--- config.mk ---
export PLATFORM = ihp-sg13g2
export DESIGN_NAME = uart_tx_fifo
export DESIGN_NICKNAME = d
export VERILOG_FILES = /design/src/rtl/uart_tx_fifo.sv
export SDC_FILE = /design/constraint.sdc
export NUM_CORES = 1
export LEC_CHECK = 0
export BUFFER_PORTS_ARGS = -buffer_cell sg13g2_buf_2
export CAP_MARGIN = 15
export CORE_UTILIZATION = 55
export CTS_CLUSTER_DIAMETER = 50
export DETAILED_ROUTE_END_ITERATION = 6
export GPL_TIMING_DRIVEN = 0
export PLACE_DENSITY = 0.78
export SLEW_MARGIN = 20
export SYNTH_ARGS = -nofsm -noshare
export SYNTH_HDL_FRONTEND = slang
export SYNTH_SLANG_ARGS = --single-unit
--- constraint.sdc ---
create_clock -name clk -period 1.3 [get_ports clk]
set_clock_uncertainty 0.1 [all_clocks]
set_input_delay 0.195 -clock clk [delete_from_list [all_inputs] [get_ports clk]]
set_output_delay 0.195 -clock clk [all_outputs]
set_load 0.005 [all_outputs]
--- src/rtl/uart_tx_fifo.sv ---
// Transmit FIFO feeding the UART transmitter through its en/busy/ack handshake.
// Define UART_TX_FIFO_IRQ_EN to build the low-water interrupt; otherwise irq is tied low.
module uart_tx_fifo #(
    parameter int unsigned DEPTH_WIDTH = 4,
    parameter int unsigned LOW_WATER   = 2
) (
    input  logic                 clk,
    input  logic                 rst,
    input  logic                 wr_en,
    input  logic [7:0]           wr_data,
    input  logic                 flush,
    output logic                 full,
    output logic                 empty,
    output logic [DEPTH_WIDTH:0] count,
    output logic                 overflow,
    output logic                 irq,
    output logic                 tx_en,
    output logic [7:0]           tx_data,
    input  logic                 tx_busy,
    input  logic                 tx_ack
);

    localparam int unsigned DEPTH = 1 << DEPTH_WIDTH;
    localparam int unsigned CW    = DEPTH_WIDTH + 1;

    if (LOW_WATER > DEPTH) begin : g_bad_low_water
        $error("LOW_WATER exceeds FIFO depth");
    end

    typedef enum logic [1:0] {
        S_IDLE = 2'd0,
        S_REQ  = 2'd1,
        S_ACK  = 2'd2
    } state_t;

    state_t                 state;
    state_t                 state_next;
    logic [7:0]             mem [DEPTH];
    logic [DEPTH_WIDTH-1:0] rd_ptr;
    logic [DEPTH_WIDTH-1:0] wr_ptr;
    logic                   drop;
    logic                   push;
    logic                   pop;
    logic [CW-1:0]          count_next;

    assign full    = (count == CW'(DEPTH));
    assign empty   = (count == '0);
    assign tx_en   = (state == S_REQ);
    assign tx_data = empty ? 8'h00 : mem[rd_ptr];

    // Flush outranks both a write and a completing transfer.
    assign push = wr_en && !full && !flush;
    assign pop  = (state == S_ACK) && tx_ack && !drop && !flush && !empty;

    always_comb begin
        count_next = count;
        if (flush) begin
            count_next = '0;
        end else if (push && !pop) begin
            count_next = count + CW'(1);
        end else if (pop && !push) begin
            count_next = count - CW'(1);
        end
    end

    always_ff @(posedge clk or posedge rst) begin
        if (rst) begin
            state <= S_IDLE;
        end else begin
            state <= state_next;
        end
    end

    always_comb begin
        state_next = state;
        case (state)
            S_IDLE: if (!empty && !tx_busy && !flush) state_next = S_REQ;
            S_REQ:  if (tx_busy) state_next = S_ACK;
            S_ACK:  if (tx_ack) state_next = S_IDLE;
            default: state_next = S_IDLE;
        endcase
    end

    // The in-flight byte was flushed away if drop is set when its ack arrives.
    always_ff @(posedge clk or posedge rst) begin
        if (rst) begin
            rd_ptr   <= '0;
            wr_ptr   <= '0;
            count    <= '0;
            drop     <= 1'b0;
            overflow <= 1'b0;
        end else begin
            if (flush) begin
                rd_ptr <= '0;
                wr_ptr <= '0;
            end else begin
                if (push) wr_ptr <= wr_ptr + DEPTH_WIDTH'(1);
                if (pop)  rd_ptr <= rd_ptr + DEPTH_WIDTH'(1);
            end
            count    <= count_next;
            overflow <= wr_en && full && !flush;
            if ((state == S_ACK) && tx_ack) begin
                drop <= 1'b0;
            end else if (flush && (state != S_IDLE)) begin
                drop <= 1'b1;
            end
        end
    end

    always_ff @(posedge clk) begin
        if (push) mem[wr_ptr] <= wr_data;
    end

`ifdef UART_TX_FIFO_IRQ_EN
    localparam logic [CW-1:0] LOW_WATER_C = CW'(LOW_WATER);

    always_ff @(posedge clk or posedge rst) begin
        if (rst) begin
            irq <= 1'b0;
        end else begin
            irq <= (count_next <= LOW_WATER_C);
        end
    end
`else
    assign irq = 1'b0;
`endif

endmodule

=== Word-level counts from Yosys, hierarchy flattened ===
Memory sizes are Yosys's and may differ from the RTL's.
Cells that the tools add are included.
W data, S select, Z words.

* $lt $le $gt $ge: 0
* Div/mod/pow operators: 0
* Multiplexer cells: 16
* Bitwise operators: 0
* Shift-type cells: 0
* Reduce and logical (&&, ||, !) cells: 28
* Multipliers: 0
* Add/subtract/negate cells: 4
* Eq/ne operators: 6

{| class="wikitable"
|+ Operator list
! operator !! count
|-
| $mux W4 || 4
|-
| $mux W5 || 3
|-
| $logic_and A1 B1 Y1 || 13
|-
| $add A4 B1 Y4 const B || 2
|-
| $mux W8 || 1
|-
| $reduce_bool A2 Y1 || 4
|-
| $logic_not A1 Y1 || 7
|-
| $mux W2 || 3
|-
| $pmux W2 S3 || 1
|-
| $add A5 B1 Y5 const B || 1
|-
| $eq A5 B5 Y1 const B || 1
|-
| $logic_not A5 Y1 || 1
|-
| $sub A5 B1 Y5 const B || 1
|-
| $mux W1 || 4
|-
| $ne A2 B2 Y1 const B || 2
|-
| $reduce_and A3 Y1 || 1
|-
| $reduce_bool A3 Y1 || 1
|-
| $eq A2 B1 Y1 const B || 1
|-
| $eq A2 B2 Y1 const B || 1
|-
| $logic_not A2 Y1 || 1
|-
| $ne A2 B1 Y1 const B || 1
|}

* Bits in latches: 0
* Word-level logic and storage cells: 61
* RAM bits: 128
* Register bits: 17
* Input bits: 14
* Memory bits (read-only): 0
* Output and inout port bits: 18
* Memories: 1

{| class="wikitable"
|+ Memory list
! memory !! depth !! width !! rd ports !! clocked after Yosys merged registers in !! write ports !! line !! text
|-
| mem || 16 || 8 || 1 || 0 || 1 || 38 || <nowiki>logic [7:0] mem [DEPTH];</nowiki>
|}

=== Logic depth before layout (Yosys ltp) ===
Gate-level depths: netlist of the first run.

* Depth in word-level cells: 9
* Gate-level depth with buffers: 7
* Gate-level depth less buffers: 6

=== Least setup slack after synthesis of the first run ===
No wires, ideal clock.

* Path type: reg-to-reg
* From: register count[0]
* To: memory mem[13][0]
* Arrival time: 1.137 ns
* Library setup time: 0.123 ns
* Stages on the path, launching flop included: 8
* Required time: 1.077 ns
* Slack: -0.060 ns
* Period minus slack after synthesis: 1.360 ns
* Path buffers: 2
* Cells stage by stage: dfrbpq_1 -> buf_8 -> or4_2 -> o21ai_1 -> nor4_2 -> nand3_1 -> buf_8 -> mux2_2

* Word-level cells in the longest chain between the ends: 6

{| class="wikitable"
|+ Ends and longest elaborated chain
! item !! line !! text
|-
| start: declaration || 14 || <nowiki>output logic [DEPTH_WIDTH:0] count,</nowiki>
|-
| start signal: assignment || 100 || <nowiki>count <= count_next;</nowiki>
|-
| $eq A5 B5 Y1 || 46 || <nowiki>assign full = (count == CW'(DEPTH));</nowiki>
|-
| $logic_not A1 Y1 || 52 || <nowiki>assign push = wr_en && !full && !flush;</nowiki>
|-
| $logic_and A1 B1 Y1 (2 in series) || 52 ||
|-
| $mux W1 || 111 || <nowiki>if (push) mem[wr_ptr] <= wr_data;</nowiki>
|-
| $mux W1 (implied by the code) || 111 ||
|-
| end: declaration || 38 ||
|}

Every way passes these cells.

=== Worst setup path after layout of the first run ===
* From: register rd_ptr[1]
* To: output tx_data[5]

* Word-level cells in the longest chain between the ends: 2

{| class="wikitable"
|+ Ends and longest elaborated chain
! item !! line !! text
|-
| start: declaration || 39 || <nowiki>logic [DEPTH_WIDTH-1:0] rd_ptr;</nowiki>
|-
| start signal: assignment || 98 || <nowiki>if (pop) rd_ptr <= rd_ptr + DEPTH_WIDTH'(1);</nowiki>
|-
| $mem_v2 Z16 W8 || - ||
|-
| $mux W8 || 49 || <nowiki>assign tx_data = empty ? 8'h00 : mem[rd_ptr];</nowiki>
|-
| end: declaration || 18 || <nowiki>output logic [7:0] tx_data,</nowiki>
|}

Every way passes these cells.

==> results of run 1 <==
worst max path at each step:
| stage | start | slack [ns] | endpoint | cells past startpoint |
|---|---|---|---|---|
| 2_1_floorplan | count[0]$_DFFE_PP0P_ | -0.05 | mem[13][0]$_DFFE_PP_ | 7 |
| 3_3_place_gp | rd_ptr[0]$_DFFE_PP0P_ | -0.43 | tx_data[3] | 6 |
| 3_5_place_dp | rd_ptr[0]$_DFFE_PP0P_ | -0.86 | tx_data[3] | 8 |
| 4_1_cts | rd_ptr[0]$_DFFE_PP0P_ | -0.46 | tx_data[3] | 8 |
| 5_1_grt | rd_ptr[0]$_DFFE_PP0P_ | -0.49 | tx_data[0] | 7 |
| 6_report | rd_ptr[1]$_DFFE_PP0P_ | -0.40 | tx_data[5] | 6 |
stage by stage:
stage          hold WS [ns]  area (µm²)  instances
2_1_floorplan        0.1531       13550        608
4_1_cts            0.003950       16450        742
3_5_place_dp         0.2093       13940        656
3_3_place_gp         0.2077       13750        630
5_1_grt             0.01831       16630        756
6_report            0.01833       16630        756
registers in the layout, summed over array words and instances, names as in the netlist:
register,count
count,5
rd_ptr,4
overflow,1
mem,128
state,2
wr_ptr,4
drop,1
worst register-to-register path, delay by kind of cell (launching register included):
family	cells	stage delay, ns
flops	1	0.20
mux	1	0.17
simple gates	3	0.47
compound gates	1	0.24
buf+inv	3	0.31
power by group:
part | internal (mW) | switching [mW]
Combinational | 0.515 | 0.336
Sequential | 6.54 | 0.141
Clock | 3.68 | 1.61
cells by family after synthesis:
family | count (synthesis) | synth area share, %
DFF | 145 | 56.36
buffers and inverters | 63 | 4.808
muxes | 172 | 31.21
and+or+nand+nor | 78 | 5.585
AOI/OAI and AO/OA | 13 | 1.007
other | 2 | 0.1152
xor gates and xnor gates | 8 | 0.9213
per-layer routing:
layer   up-vias  wire [µm]
Metal4        4        929
Metal1     2321          -
Metal3      128      11000
Metal5        -         26
Metal2     2193      13520
layout make-up:
cell class | count | area [µm²] | area share [%]
Tie cell | 129 | 936.2 | 5.631
Clock buffer | 49 | 1504 | 9.046
Inverter | 8 | 50.80 | 0.3055
Multi-Input combinational cell | 271 | 4975 | 29.92
Timing Repair Buffer | 90 | 1216 | 7.311
Sequential cell | 145 | 7116 | 42.80
Buffer | 49 | 747.5 | 4.496
Clock inverter | 15 | 81.65 | 0.4911
what timing repair did:
action                                  4_1_cts  5_1_grt
setup buffers                                15       18
endpoints found under the setup margin      150      148
pin swaps                                     9       12
cloned                                        0        0
resized for setup                            90       27
hold endpoints to repair                     26        0
hold buffers                                 11        0
layout by cell type, fill, tap and decap left out, drive strengths merged, types with 5 or more instances in the layout:
cell,instances
dlygate4sd3,11
mux4,40
nand2,12
buf,177
nand3,12
nor3,5
a21oi,6
and2,8
inv,23
tiehi,128
dfrbpq,145
nor2b,6
nor2,20
nor4,5
mux2,132
==> impl_metrics.toml, run 1 <==
[placed_design]
numPortBuffers = 22
dp_hpwl_mm = 15.91
gp_congestion = 0.4535
pre_cts_slack_ns = -0.8640

[clock_network]
numCtsBuffers = 49
htreeDepth = 5
cts_max_path_buffers = 3
clk_pin_slew_worst_paths_ns = 0.03
clock_latency_ns = 0.37
clock-sinks = 145
cts_tree = "built"
clockRootBuffer = "buf_8"

[min_path]
holdPathStages = 2
hp-class = "in -> reg"
hold_start = "wr_data[0]"
min_to = "mem[8][0]$_DFFE_PP_"

[synth]
synthFlopType = "dfrbpq_1"
syn_area_um2 = 12600
ys_types = 30
yosysMostFrequentCell = "dfrbpq_1"
seq_area_frac_synth_pct = 56.36
synth.top_cell.area_share_pct = 56.36
synth_area_leaders = "dfrbpq_1 56%, mux2_1 18%, mux4_1 12%, buf_1 1.6%, buf_2 1.4%"
synthTopCellsByCount = "145 x dfrbpq_1, 124 x mux2_1, 40 x mux4_1"
synth_area_leader_cell = "dfrbpq_1"
yosysWarningCount = 1
syn_inst = 481
synth.avg_cell_area_um2 = 26.21
yosys_register_bits = 145

[sta]
finalHoldViolations = 0
period_share_pct = 130.9
relSlewSlack_pct = 87.15
min_period_ns = 1.702
rsz0062_at_grt = "yes"
setup_ws_ns = -0.4017
fanout_violations = 1
fmax_ghz = 0.5877
fin_setup_tns_ns = -27.75
worstMarginPinSlew_ns = 0.3223
finalSetupViolCount = 145
slew_violations = 0

[drt]
routedWlPerCell_um = 33.70
vias = 4646
dr.pass1.iters = 4
wl_mm = 25.48
vias_per_cell = 6.146
drc = 0
ant_nets = 0
first_iter_violations = 259

[global_routing]
grt.metal4_usage_pct = 0.2703
use_metal2_pct = 25.13
grt_pass1_wl_mm = 37.40
grt_max_degree = 17
antenna_found_initial = 0
grt_pass1_vias = 4889
track_usage_pct = 9.896
grt.busiest_layer = "Metal2"
metal3_usage_pct = 15.23
grt.overflow.total = 0

[worst_setup_path]
crit_path_end_kind = "output port"
r2r-end = "mem[12][2]$_DFFE_PP_"
worstPathRequired_ns = 1.00
arrival_ns = 1.41
startpoint_type = "flop"
cp_top_family = "buffers and inverters"
rr_worst_depth = 8
worstPathMaxFanout = 8
reg2reg_from = "count[1]$_DFFE_PP0P_"
slowest_stage = "dfrbpq_2"
crit_type = "reg -> out"
path_buf_inv = 3
cp_cell_sequence = "buf_4, buf_4, mux4_1, mux4_1, and2_1, buf_2"
slowest_delay_ns = 0.21
r2r_setup_slack_ns = -0.29

[die]
die_h_um = 186.4
ios = 32
dieArea_um2 = 34740
placeableCoreArea_um2 = 22220
taps = 0
start_util_pct = 56.73
die_w_um = 186.4
rows = 39

[cells_and_area]
layout-area-overhead-vs-synth_pct = 31.91
nFillCells = 821
fin_util_pct = 74.83
antenna_cells = 0
fin_nets = 757
drive_gt1_share_pct = 21.30

[power_and_ir_drop]
p_per_area_nw_per_um2 = 771.7
p_total_mw = 12.83
leakagePower_nw = 507.3
max-vdd-ir-drop_mv = 16.79

[run_status]
outcome = "complete, but fails checks"
violations = "max-fanout violations, negative setup slack"

[job]
cap_violations = 0
(Power assumes the default switching activity.)
==> run 2, diff against run 1 <==
--- a/config.mk
+++ b/config.mk
@@ -11,7 +11,7 @@
 export CTS_CLUSTER_DIAMETER = 50
 export DETAILED_ROUTE_END_ITERATION = 6
 export GPL_TIMING_DRIVEN = 0
-export PLACE_DENSITY = 0.78
+export PLACE_DENSITY_LB_ADDON = 0.12
 export SLEW_MARGIN = 20
 export SYNTH_ARGS = -nofsm -noshare
 export SYNTH_HDL_FRONTEND = slang
==> impl_metrics.toml, run 2 (synthesized netlist as in run 1, its figures left out) <==
[cells_and_area]
antenna_cells = 0
final_cell_mix = "139 x dfrbpq_1, 128 x tiehi, 124 x mux2_1"
largest_register = "mem"
nFillCells = 801
layout-area-overhead-vs-synth_pct = 32.24
fin_nets = 758
mostFrequentLayoutCell = "dfrbpq_1"
reg_top3 = "mem: 128 flops, count: 5 flops"
largest_reg_flops = 128
fin_util_pct = 75.02
drive_gt1_share_pct = 20.34

[die]
ios = 32
placeableCoreArea_um2 = 22220
rows = 39
start_util_pct = 56.73
die_h_um = 186.4
dieArea_um2 = 34740
die_w_um = 186.4
taps = 0

[global_routing]
grt_max_degree = 17
grt.overflow.total = 0
metal3_usage_pct = 15.49
antenna_found_initial = 0
track_usage_pct = 9.978
grt_pass1_vias = 4871
grt.busiest_layer = "Metal2"
use_metal2_pct = 25.24
grt.metal4_usage_pct = 0.1931
grt_pass1_wl_mm = 37.48

[worst_setup_path]
rr_worst_depth = 9
slowest_stage = "mux4_1"
cp_cell_sequence = "buf_16, buf_16, buf_16, mux4_1, mux4_1, and2_1, buf_2"
startpoint_type = "flop"
reg2reg_from = "count[3]$_DFFE_PP0P_"
crit_top_cell = "buf_16"
arrival_ns = 1.41
r2r-end = "mem[15][3]$_DFFE_PP_"
cp_top_family = "multiplexers"
crit_path_end_kind = "output port"
slowest_delay_ns = 0.24
worstPathMaxFanout = 8
r2r_setup_slack_ns = -0.24
worstPathRequired_ns = 1.00
path_buf_inv = 4
crit_type = "reg -> out"

[power_and_ir_drop]
pwr-share-seq_pct = 52.0
p_per_area_nw_per_um2 = 769.7
max-vdd-ir-drop_mv = 7.899
p_clk_share_pct = 41.3
combPwrFrac_pct = 6.6
leakagePower_nw = 507.4
netSwitchingFraction_pct = 16.30
switching_power_mw = 2.091
p_int_mw = 10.74

[clock_network]
htreeDepth = 5
cts_max_path_buffers = 3
clock_latency_ns = 0.37
cts_tree = "built"
clock-sinks = 145
clockRootBuffer = "buf_8"
clk_pin_slew_worst_paths_ns = 0.03
numCtsBuffers = 49

[sta]
relSlewSlack_pct = 90.34
worstMarginPinSlew_ns = 0.2423
finalSetupViolCount = 142
rsz0062_at_grt = "yes"
fanout_violations = 1
setup_ws_ns = -0.4025
finalHoldViolations = 0
min_period_ns = 1.703
slew_violations = 0
fin_setup_tns_ns = -24.13
fmax_ghz = 0.5874
period_share_pct = 131.0

[drt]
wl_metal4_um = 739
routedWlPerCell_um = 33.25
vias_per_cell = 6.089
vias = 4609
metal2_length_mm = 13.56
wl_metal3_mm = 10.86
first_iter_violations = 296
ant_nets = 0
wl_mm = 25.17
dr.pass1.iters = 4
drc = 0

[placed_design]
gp_congestion = 0.4553
dp_hpwl_mm = 16.17
numPortBuffers = 22

[run_status]
violations = "max-fanout violations, negative setup slack"
outcome = "complete, but fails checks"

[min_path]
holdPathStages = 2
min_to = "mem[9][4]$_DFFE_PP_"
hold_start = "wr_data[4]"
hp-class = "in -> reg"

[job]
cap_violations = 0
run 2: changes by cell type in the layout (fill, tap and decap cells not counted), sizes merged:
| cell | before | now |
|---|---|---|
| buf | 177 | 179 |
| dlygate4sd3 | 11 | 10 |
run 2: area by class of cell:
type                            count  area [µm²]  share of cell area (%)
Sequential cell                   145        7114                   42.68
Multi-Input combinational cell    271        4942                   29.65
Clock buffer                       49        1504                   9.024
Timing Repair Buffer               91        1234                   7.402
Tie cell                          129       936.2                   5.617
Buffer                             49       800.2                   4.800
Clock inverter                     15       81.65                  0.4898
Inverter                            8       56.25                  0.3374
run 2: metrics by stage:
step,instance area [µm²],instances,power [mW],hold WS (ns),setup slack (ns)
after global routing,16670,757,13.17,0.007760,-0.4801
after floorplan,13550,608,7.249,0.1531,-0.05166
after CTS,16380,744,12.80,0.001631,-0.4531
after detailed placement,13940,656,7.461,0.2102,-0.8646
after global placement,13750,630,7.409,0.2079,-0.4329
final,16670,757,12.83,0.01278,-0.4025
run 2: what timing repair did:
| action | CTS | global route |
|---|---|---|
| hold endpoints to repair | 30 | 0 |
| cloned | 0 | 0 |
| gates resized for setup | 87 | 27 |
| hold buffers | 10 | 0 |
| setup endpoints to repair | 149 | 146 |
| setup buffers | 21 | 15 |
| pin swaps | 5 | 4 |
run 2: worst max path at each step:
stage,from,end,slack (ns),depth (start not counted)
after detailed placement,rd_ptr[0]$_DFFE_PP0P_,tx_data[0],-0.86,8
after floorplan,count[0]$_DFFE_PP0P_,mem[13][0]$_DFFE_PP_,-0.05,7
final,rd_ptr[0]$_DFFE_PP0P_,tx_data[0],-0.40,7
after global placement,rd_ptr[0]$_DFFE_PP0P_,tx_data[3],-0.43,6
after CTS,rd_ptr[0]$_DFFE_PP0P_,tx_data[0],-0.45,8
after global routing,rd_ptr[0]$_DFFE_PP0P_,tx_data[0],-0.48,7
run 2: power groups by stage:
stage          Combinational, mW  Clock, mW  Sequential (mW)
6_report                   0.849       5.30             6.68
3_5_place_dp               0.743          0             6.72
5_1_grt                    0.922       5.54             6.70
2_1_floorplan              0.578          0             6.67
4_1_cts                    0.809       5.32             6.67
3_3_place_gp               0.708          0             6.70
run 2: layer usage:
layer | part of all wire (%) | vias up
Metal2 | 54 | 2164
Metal3 | 43 | 129
Metal5 | 0.044 | -
Metal4 | 2.9 | 4
Metal1 | - | 2312
==> run 3, diff against run 2 <==
--- a/config.mk
+++ b/config.mk
@@ -16,3 +16,4 @@
 export SYNTH_ARGS = -nofsm -noshare
 export SYNTH_HDL_FRONTEND = slang
 export SYNTH_SLANG_ARGS = --single-unit
+export TNS_END_PERCENT = 10
==> impl_metrics.toml, run 3 (synthesized netlist as in run 1, its figures left out) <==
[die]
die_h_um = 186.4
die_w_um = 186.4
placeableCoreArea_um2 = 22220
ios = 32
start_util_pct = 56.73
taps = 0
rows = 39
dieArea_um2 = 34740

[worst_setup_path]
arrival_ns = 1.45
reg2reg_from = "count[0]$_DFFE_PP0P_"
cp_cell_sequence = "buf_8, buf_16, buf_16, buf_2, mux4_1, mux4_1, and2_1, buf_2"
crit_type = "reg -> out"
startpoint_type = "flop"
crit_path_end_kind = "output port"
slowest_delay_ns = 0.23
rr_worst_depth = 7
slowest_stage = "mux4_1"
r2r-end = "mem[13][3]$_DFFE_PP_"
worstPathMaxFanout = 5
startpoint = "rd_ptr[0]$_DFFE_PP0P_"
worstPathRequired_ns = 1.00
r2r_setup_slack_ns = -0.27

[cells_and_area]
largest_reg_flops = 128
drive_gt1_share_pct = 20.08
mostFrequentLayoutCell = "dfrbpq_1"
reg_top3 = "mem: 128 flops, count: 5 flops"
area.sequential_um2 = 7114
nFillCells = 841
multiInputGateArea_um2 = 4944
antenna_cells = 0
final_cell_mix = "139 x dfrbpq_1, 128 x tiehi, 124 x mux2_1"
layout-area-overhead-vs-synth_pct = 30.76
largest_register = "mem"
finalInstanceArea_um2 = 16480
fin_nets = 758
fin_util_pct = 74.18

[global_routing]
grt_max_degree = 17
grt.busiest_layer = "Metal2"
metal3_usage_pct = 15.12
grt.metal4_usage_pct = 0.3090
grt_pass1_wl_mm = 37.32
track_usage_pct = 9.939
grt.overflow.total = 0
antenna_found_initial = 0
use_metal2_pct = 25.41
grt_pass1_vias = 4902

[placed_design]
gp_congestion = 0.4539
numPortBuffers = 22
dp_hpwl_mm = 16.30
dpl_cell_area_um2 = 13920
pre_cts_slack_ns = -0.9087

[clock_network]
clk_pin_slew_worst_paths_ns = 0.03
clock-sinks = 145
clock_latency_ns = 0.38
htreeDepth = 5
cts_max_path_buffers = 3
numCtsBuffers = 49
clockRootBuffer = "buf_8"
cts_tree = "built"

[sta]
fmax_ghz = 0.5722
whs_ns = 0.01404
finalHoldViolations = 0
fanout_violations = 1
rsz0062_at_grt = "yes"
period_share_pct = 134.4
min_period_ns = 1.748
worstMarginPinSlew_ns = 0.2741
relSlewSlack_pct = 89.07
slew_violations = 0
finalSetupViolCount = 141
setup_ws_ns = -0.4477

[drt]
wl_mm = 24.78
ant_nets = 0
routedWlPerCell_um = 32.74
vias_per_cell = 6.139
vias = 4647
drc = 0
dr.pass1.iters = 4
first_iter_violations = 292

[min_path]
min_to = "mem[5][5]$_DFFE_PP_"
hp-class = "in -> reg"
hold_start = "wr_data[5]"
holdPathStages = 2

[job]
cap_violations = 0

[power_and_ir_drop]
pwr-share-seq_pct = 52.2
max-vdd-ir-drop_mv = 12.29
switching_power_mw = 2.064
p_clk_share_pct = 41.4
p_per_area_nw_per_um2 = 775.3
p_int_mw = 10.71
leakagePower_nw = 505.9
netSwitchingFraction_pct = 16.15
combPwrFrac_pct = 6.4

[run_status]
violations = "max-fanout violations, negative setup slack"
outcome = "complete, but fails checks"
## run 3: cell count changes in the layout (fill, tap and decap cells not counted), moves of 2 or more
cell | previous run | this run
buf_1 | 53 | 58
buf_16 | 26 | 20
buf_2 | 34 | 30
buf_4 | 6 | 8
buf_8 | 60 | 62
nand2_1 | 10 | 5
nand2_2 | 2 | 7
## run 3: area by class of cell
cell class	count	share of cell area, %
Sequential cell	145	43.16
Multi-Input combinational cell	271	30.00
Clock buffer	49	9.126
Timing Repair Buffer	91	6.759
Tie cell	129	5.680
Buffer	49	4.480
Clock inverter	15	0.4954
Inverter	8	0.2972
## run 3: stage by stage
step	power, mW	TNS (ns)	std cells
3_3_place_gp	7.409	-20.57	630
4_1_cts	12.77	-15.50	743
6_report	12.78	-23.27	757
2_1_floorplan	7.248	-1.082	608
3_5_place_dp	7.460	-57.08	656
5_1_grt	13.11	-35.19	757
## run 3: power groups by stage
stage,sequential (mW),combinational (mW),clock [mW]
2_1_floorplan,6.67,0.577,0
3_3_place_gp,6.70,0.707,0
3_5_place_dp,6.72,0.741,0
4_1_cts,6.67,0.800,5.30
5_1_grt,6.70,0.898,5.51
6_report,6.67,0.819,5.29
## run 3: routing by layer
layer	wire, µm	up-vias
Metal4	1084	0
Metal1	-	2324
Metal5	0	-
Metal3	10600	116
Metal2	13090	2207
## run 3: critical path: cells and delay by family (launching register included)
family / cells / cell delay (ns)
flip-flops: 1 / 0.19
buffers and inverters: 5 / 0.39
multiplexers: 2 / 0.41
AND/OR/NAND/NOR: 1 / 0.08
## run 3: worst max path at each step
stage | cells after the start | slack, ns | endpoint
after floorplan | 7 | -0.05 | mem[13][0]$_DFFE_PP_
after global placement | 6 | -0.43 | tx_data[3]
after detailed placement | 8 | -0.91 | tx_data[2]
after CTS | 8 | -0.47 | tx_data[2]
after global routing | 8 | -0.53 | tx_data[2]
final | 8 | -0.45 | tx_data[7]
## run 3: what timing repair did
action,in CTS,in global routing
pin swaps,9,4
setup buffers,17,16
hold endpoints to repair,26,0
gates resized for setup,96,12
endpoints found under the setup margin,150,147
hold buffers,11,0
